## src/rtl/mips_instr_encoder.sv

```systemverilog
`timescale 1ns/1ps
`default_nettype none
// ============================================================================
// Module   : mips_instr_encoder
// Brief    : Packs instruction-field beats into MIPS words and writes them
//            sequentially into instruction memory for one load session.
// Revision : 1.0 - initial release
// ============================================================================
module mips_instr_encoder #(
    parameter int ADDR_W = 6,
    parameter int DEPTH  = 64
) (
    input  logic              clk,
    input  logic              rst,
    input  logic              start,
    input  logic              s_valid,
    output logic              s_ready,
    input  logic              s_last,
    input  logic [2:0]        s_kind,
    input  logic [4:0]        s_rs,
    input  logic [4:0]        s_rt,
    input  logic [4:0]        s_rd,
    input  logic [5:0]        s_funct,
    input  logic [15:0]       s_imm,
    input  logic [25:0]       s_target,
    output logic              imem_we,
    output logic [ADDR_W-1:0] imem_addr,
    output logic [31:0]       imem_wdata,
    output logic [ADDR_W:0]   count,
    output logic              done,
    output logic              err
);

    localparam logic [1:0] c_ST_IDLE  = 2'd0;
    localparam logic [1:0] c_ST_LOAD  = 2'd1;
    localparam logic [1:0] c_ST_FLUSH = 2'd2;
    localparam logic [1:0] c_ST_DONE  = 2'd3;

    localparam logic [ADDR_W:0]   c_DEPTH     = (ADDR_W+1)'(DEPTH);
    localparam logic [ADDR_W:0]   c_CNT_ONE   = (ADDR_W+1)'(1);
    localparam logic [ADDR_W-1:0] c_LAST_ADDR = ADDR_W'(DEPTH - 1);
    localparam logic [ADDR_W-1:0] c_ADDR_ONE  = ADDR_W'(1);

    logic [1:0]        r_state;
    logic [1:0]        w_state_next;
    logic [ADDR_W:0]   r_count;
    logic [ADDR_W-1:0] r_addr;
    logic              r_we;
    logic [31:0]       r_wdata;
    logic              r_err;

    logic              w_accept;
    logic              w_legal;
    logic              w_start_ok;
    logic              w_end;
    logic [ADDR_W:0]   w_count_inc;
    logic [31:0]       w_word;

    assign s_ready     = (r_state == c_ST_LOAD) && (r_count < c_DEPTH);
    assign w_accept    = s_valid && s_ready;
    assign w_legal     = (s_kind <= 3'd5);
    assign w_start_ok  = start && ((r_state == c_ST_IDLE) || (r_state == c_ST_DONE));
    assign w_count_inc = r_count + c_CNT_ONE;
    // Illegal beats never advance the count, so only legal ones can fill capacity.
    assign w_end       = w_accept && (s_last || (w_legal && (w_count_inc == c_DEPTH)));

    always_comb begin
        w_word = 32'h0000_0000;
        case (s_kind)
            3'd0:    w_word = {6'b100011, s_rs, s_rt, s_imm};
            3'd1:    w_word = {6'b101011, s_rs, s_rt, s_imm};
            3'd2:    w_word = {6'b000000, s_rs, s_rt, s_rd, 5'b00000, s_funct};
            3'd3:    w_word = {6'b001000, s_rs, s_rt, s_imm};
            3'd4:    w_word = {6'b000100, s_rs, s_rt, s_imm};
            3'd5:    w_word = {6'b000010, s_target};
            default: w_word = 32'h0000_0000;
        endcase
    end

    always_ff @(posedge clk) begin
        if (rst) begin
            r_state <= c_ST_IDLE;
        end else begin
            r_state <= w_state_next;
        end
    end

    always_comb begin
        w_state_next = r_state;
        case (r_state)
            c_ST_IDLE:  if (start) w_state_next = c_ST_LOAD;
            c_ST_LOAD:  if (w_end) w_state_next = c_ST_FLUSH;
            c_ST_FLUSH: w_state_next = c_ST_DONE;
            c_ST_DONE:  if (start) w_state_next = c_ST_LOAD;
            default:    w_state_next = c_ST_IDLE;
        endcase
    end

    always_ff @(posedge clk) begin
        if (rst) begin
            r_count <= '0;
            r_addr  <= '0;
            r_we    <= 1'b0;
            r_wdata <= 32'h0000_0000;
            r_err   <= 1'b0;
        end else begin
            r_we <= 1'b0;
            if (w_start_ok) begin
                r_addr  <= '0;
                r_count <= '0;
                r_err   <= 1'b0;
            end
            if (w_accept) begin
                if (w_legal) begin
                    r_we    <= 1'b1;
                    r_wdata <= w_word;
                    r_count <= w_count_inc;
                end else begin
                    r_err <= 1'b1;
                end
            end
            // Address advances once the strobe for it has been presented; saturates at the end.
            if (r_we && (r_addr != c_LAST_ADDR)) begin
                r_addr <= r_addr + c_ADDR_ONE;
            end
        end
    end

    assign imem_we    = r_we;
    assign imem_addr  = r_addr;
    assign imem_wdata = r_wdata;
    assign count      = r_count;
    assign done       = (r_state == c_ST_DONE);
    assign err        = r_err;

endmodule
`default_nettype wire
```

## config.mk

```make
export PLATFORM = asap7
export DESIGN_NAME = mips_instr_encoder
export DESIGN_NICKNAME = d
export VERILOG_FILES = /design/src/rtl/mips_instr_encoder.sv
export SDC_FILE = /design/constraint.sdc
export NUM_CORES = 1
export LEC_CHECK = 0
export BUFFER_PORTS_ARGS = -buffer_cell BUFx4_ASAP7_75t_R
export CAP_MARGIN = 30
export CORE_MARGIN = 1
export CORE_UTILIZATION = 33
export CORNER = WC
export CTS_CLUSTER_DIAMETER = 20
export CTS_CLUSTER_SIZE = 25
export DETAILED_ROUTE_END_ITERATION = 8
export GPL_TIMING_DRIVEN = 0
export PLACE_DENSITY_LB_ADDON = 0.12
export SKIP_CTS_REPAIR_TIMING = 1
export SYNTH_ARGS = -nofsm -noshare
export SYNTH_HDL_FRONTEND = slang
export SYNTH_SLANG_ARGS = --single-unit
```

## constraint.sdc

```tcl
# times in ps, capacitances in fF
create_clock -name clk -period 765 [get_ports clk]
set_clock_uncertainty 15 [all_clocks]
set_input_delay 153 -clock clk [delete_from_list [all_inputs] [get_ports clk]]
set_output_delay 153 -clock clk [all_outputs]
set_load 2 [all_outputs]
```

==> results of run 1 <==
-- flip-flops by register name (all words and copies together), names as in the netlist --
register and count:
count 7, imem_addr 6, r_state 2, imem_we 1, imem_wdata 30, err 1
-- layout by cell type (no fill, tap or decap) --
master / netlist / layout
OR5x1: 2 / 2
OAI22x1: 2 / 2
DFFHQNx1: 47 / 47
OA211x2: 2 / 2
BUFx2: 20 / 22
NAND2x2: 1 / 1
OA21x2: 40 / 40
AND2x2: 17 / 17
INVx1: 55 / 55
OR3x1: 11 / 11
BUFx10: 0 / 1
AO32x1: 23 / 23
AND3x1: 7 / 7
AO21x1: 15 / 15
XOR2x2: 1 / 1
OAI21x1: 4 / 4
TIELOx1: 1 / 1
AND5x1: 4 / 4
AOI211x1: 1 / 1
AO221x1: 22 / 22
OA33x2: 2 / 2
NOR2x1: 16 / 16
AO22x1: 1 / 1
XNOR2x2: 1 / 1
BUFx6f: 4 / 4
AOI21x1: 6 / 6
AND4x1: 1 / 1
BUFx4: 0 / 122
NAND2x1: 8 / 8
BUFx3: 17 / 17
OR4x1: 6 / 6
OR2x2: 1 / 1
-- routing by layer --
metal  part of all wire [%]  vias to the layer above  track usage (%)
M1                        -                     1433                -
M2                       37                     1840            16.06
M3                       48                      200            15.45
M4                      8.4                       80            3.095
M5                      6.7                        0            3.344
M6                        0                        0                0
M7                        0                        -                0
-- cell families (layout without fill, tap and decap cells) --
logic type	after synthesis	in the layout	share of synthesized area [%]
compound gates	118	118	33.61
xor+xnor	2	2	0.7942
buf+inv	96	221	14.69
flops	47	47	33.94
other cells	1	1	0.1083
simple gates	74	74	16.86
-- report_power, final --
| group | switching, uW | internal, uW | leakage (uW) |
|---|---|---|---|
| Clock | 17.9 | 15.5 | 0.0144 |
| Sequential | 1.22 | 61.0 | 0.121 |
| Combinational | 15.6 | 21.8 | 0.705 |
| Total | 34.7 | 98.4 | 0.841 |
-- final cells by class --
class	instances	area [um^2]
fillers	722	63.45
multi-input cells	194	20.70
flip-flops and latches	47	13.71
repair buffers	117	11.94
plain buffers	41	3.528
inverters	55	2.406
well taps	80	2.333
clock buffers	8	0.8602
tie cells	1	0.04374
-- worst max-delay path: stages (launching register included) --
cell,delay (ps)
DFFHQNx1,112
AND2x2,56
AND2x2,34
BUFx4,41
-- path summary, 6_finish.rpt --
check | from | end | slack (ps) | cells after the start
setup / recovery | r_state[1] | s_ready | 270 | 3
hold / removal | imem_wdata[28] | imem_wdata[28] | 89 | 3
setup reg to reg | r_state[1] | imem_wdata[19] | 356 | 6
hold reg to reg | imem_wdata[28] | imem_wdata[28] | 89 | 3
-- through the flow --
step	instances	area, um^2	worst slack [ps]
2_1_floorplan	338	40.39	319.9
3_3_place_gp	535	54.66	245.9
3_5_place_dp	535	54.66	241.1
4_1_cts	543	55.52	267.1
5_1_grt	543	55.52	257.1
6_report	543	55.52	270.4
==> flow_summary.toml, run 1 <==
[run_status]
status = "finished clean"

[clock_tree]
worstSkewPairLatency_ps = 84
cts_inserted_buffers = 5
clock_sinks = 47
cts_tree = "built"
cts.clk_slew.worst_paths_ps = 40
ctsRootBufferMaster = "BUFx4"
cts_max_path_buffers = 2
htreeDepth = 2

[worst_setup_path]
path_max_fanout = 6
worstPathArrival_ps = 327
critPathKind = "flip-flop to primary output"
required_ps = 597
cp-end-kind = "primary output"
start_kind = "flip-flop"

[min_path]
hold_class = "flip-flop to flip-flop"

[sta]
timing.fmax_mhz = 2022
finalHoldViolations = 0
setup_viol = 0
slew_violations = 0
fin_crit_ps = 494.6
slew_headroom_pct = 69.50
fin_crit_sh_pct = 64.65
rsz0062_at_grt = "no"
tightestPinTransition_ps = 97.60
setup-tns-final_ps = 0
hold_ws_ps = 88.73

[global_routing]
grt-ovfl-total = 0
grt_pass1_vias = 3575
grt_pass1_wl_um = 1650
grt_max_degree = 14
grt_util_all_layers_pct = 7.751

[die]
ios = 120
core-area_um2 = 119.0
die_y_um = 13.06
start_util_pct = 33.95
die_area_um2 = 170.6
die_w_um = 13.06
rows = 40

[drt]
wl_m4_um = 90
route.detailed.drc = 0
wl_per_cell_um = 1.972
drt_iter0_markers = 151
drtAntennaViolNets = 0
avgViaCountPerCell = 6.543
routed-via-count = 3553
m3WireLength_um = 509
first_pass_iters = 4
wl_um = 1071
wl_m2_um = 398

[synth]
ys_types = 30
syn_avg_cell_area_um2 = 0.1195
yosys.area.top_type_share_pct = 33.94
synthCells = 338
ys_warn_count = 1
seq_area_frac_synth_pct = 33.94
async_flop_share_pct = 0
synth_common_cells = "INVx1, DFFHQNx1, OA21x2"
ys_ff_latch = 47
synth_area_um2 = 40.39
yosys_most_used_dff = "DFFHQNx1"
yosys.area.top_type = "DFFHQNx1"
synth_most_common_cell = "INVx1"
yosys-top-cells-area = "DFFHQNx1, OA21x2, AO221x1, AO32x1, INVx1"
syn-num-nets = 409

[place]
finalWeightedCongestion = 0.5296
place_hpwl_um = 846.2
io_buffers = 117

[power_and_ir_drop]
vdd_drop_max_v = 0.0009505
power.total_uw = 134.0
p_per_area_nw_per_um2 = 2413
power.leakage_uw = 0.8406

[layout]
finalNetCount = 533
layout-drive-gt1-share_pct = 49.89
area.growth.synth_to_final_pct = 37.47
diodes = 0
finish.utilization_pct = 46.67

[run]
cap_violations = 0
(Power assumes the default switching activity.)
==> inputs of run 2 (changes only) <==
==> constraint.sdc (replaced) <==
# times in ps, capacitances in fF
create_clock -name clk -period 440 [get_ports clk]
set_clock_uncertainty 15 [all_clocks]
set_input_delay 88 -clock clk [delete_from_list [all_inputs] [get_ports clk]]
set_output_delay 88 -clock clk [all_outputs]
set_load 2 [all_outputs]
==> run 2 against run 1 <==
Net effect: die area stayed put; setup slack got worse by 250 ps; combinational power up 73%; power rose by 73%; critical path depth up 1; via count is 0.45% higher; clock power up 73%; core utilization increased by 0.12 points; hold slack worse by 50 ps; wire length unchanged; sequential cell count is the same; largest cell class unchanged.
==> flow_summary.toml, run 2 (same netlist as run 1, synthesis figures left out) <==
[worst_setup_path]
required_ps = 337
path_max_fanout = 8
rr_worst_depth = 7
critPathKind = "flip-flop to primary output"
worst-path-stages = 4
critPathBufInv = 3
start_kind = "flip-flop"
cp-end-kind = "primary output"
cp_slowest_stage_delay_ps = 80
crit_path_top_delay_cell = "DFFHQNx1"
critical_path.top_delay_family = "buffers and inverters"
crit_chain = "BUFx3 -> INVx1 -> AND2x2 -> BUFx4"
worstPathArrival_ps = 318

[layout]
largest_reg_flops = 30
diodes = 0
layout_commonest_cell = "BUFx4"
fillers = 719
finish.utilization_pct = 46.79
finalNetCount = 535
layout-drive-gt1-share_pct = 50.11
area.growth.synth_to_final_pct = 37.83
layout_common_cells = "BUFx4, INVx1, DFFHQNx1"

[sta]
fin_crit_sh_pct = 95.79
finalHoldViolations = 0
slew_violations = 0
setup_viol = 0
hold_ws_ps = 38.70
rsz0062_at_grt = "no"
slew_headroom_pct = 69.36
tightestPinTransition_ps = 98.04
fin_crit_ps = 421.5
timing.fmax_mhz = 2373

[power_and_ir_drop]
power.leakage_uw = 0.8436
p_per_area_nw_per_um2 = 4172
vdd_drop_max_v = 0.001647

[die]
die_w_um = 13.06
die_y_um = 13.06
rows = 40
die_area_um2 = 170.6
start_util_pct = 33.95
ios = 120
core-area_um2 = 119.0

[drt]
route.detailed.drc = 0
avgViaCountPerCell = 6.549
wl_m2_um = 396
wl_um = 1071
drtAntennaViolNets = 0
m3WireLength_um = 511
wl_m4_um = 90
routed.top_layer = "M5"
wl_per_cell_um = 1.965
drt_iter0_markers = 117
routed-via-count = 3569
first_pass_iters = 3

[min_path]
hold_class = "input pin to flip-flop"
hold_depth = 3

[clock_tree]
htreeDepth = 2
worstSkewPairLatency_ps = 83
cts_inserted_buffers = 5
cts_max_path_buffers = 2
cts_tree = "built"
clock_sinks = 47
cts.clk_slew.worst_paths_ps = 40
ctsRootBufferMaster = "BUFx4"

[run_status]
status = "finished clean"

[place]
place_hpwl_um = 846.2
io_buffers = 117
finalWeightedCongestion = 0.5296

[global_routing]
grt_pass1_wl_um = 1650
grt_pass1_vias = 3575
grt_util_all_layers_pct = 7.751
grt_max_degree = 14
grt-ovfl-total = 0

[run]
cap_violations = 0
==> run 2: cell types whose count changed in the layout (fill, tap and decap cells not counted) <==
cell / before / now
BUFx2: 22 / 24
==> run 2: path summary, 6_finish.rpt <==
path | to | slack (ps) | start
max | s_ready | 19 | r_state[0]
min | r_state[1] | 39 | start
max reg2reg | imem_wdata[15] | 31 | r_state[1]
min reg2reg | imem_wdata[28] | 89 | imem_wdata[28]
==> run 2: report_power, final <==
part / leakage, uW / internal [uW] / switching [uW]
clock network: 0.0144 / 27.0 / 30.9
logic: 0.708 / 38.0 / 27.2
registers: 0.121 / 106 / 2.10
total: 0.844 / 171 / 60.2
==> run 2: through the flow <==
step	instances	power, uW	setup WS (ps)	area [um^2]	setup TNS, ps
finish	545	232.2	18.54	55.67	0
global route	545	240.9	0.1669	55.67	0
CTS	543	234.6	7.106	55.52	0
detailed placement	535	178.8	-18.92	54.66	-114.9
global placement	535	178.7	-14.10	54.66	-120.1
floorplan	338	152.0	59.91	40.39	0
==> run 2: layout make-up <==
class / instances / area (um^2) / share of cell area [%]
Tap cell: 80 / 2.333 / 4.191
Timing Repair Buffer: 119 / 12.09 / 21.71
Buffer: 41 / 3.528 / 6.338
Sequential cell: 47 / 13.71 / 24.62
Multi-Input combinational cell: 194 / 20.70 / 37.19
Inverter: 55 / 2.406 / 4.322
Clock buffer: 8 / 0.8602 / 1.545
Tie cell: 1 / 0.04374 / 0.07858
==> run 2: routing by layer <==
layer | up-vias | GRT usage (%)
M7 | - | 0
M6 | 0 | 0
M5 | 0 | 3.344
M4 | 81 | 3.095
M3 | 198 | 15.45
M2 | 1853 | 16.06
M1 | 1437 | -
==> run 2: worst reg2reg max path: cells and delay by family, from the launching register on <==
kind | cells | stage delay (ps)
buf+inv | 4 | 152
flops | 1 | 100
simple gates | 2 | 90
compound gates | 1 | 52
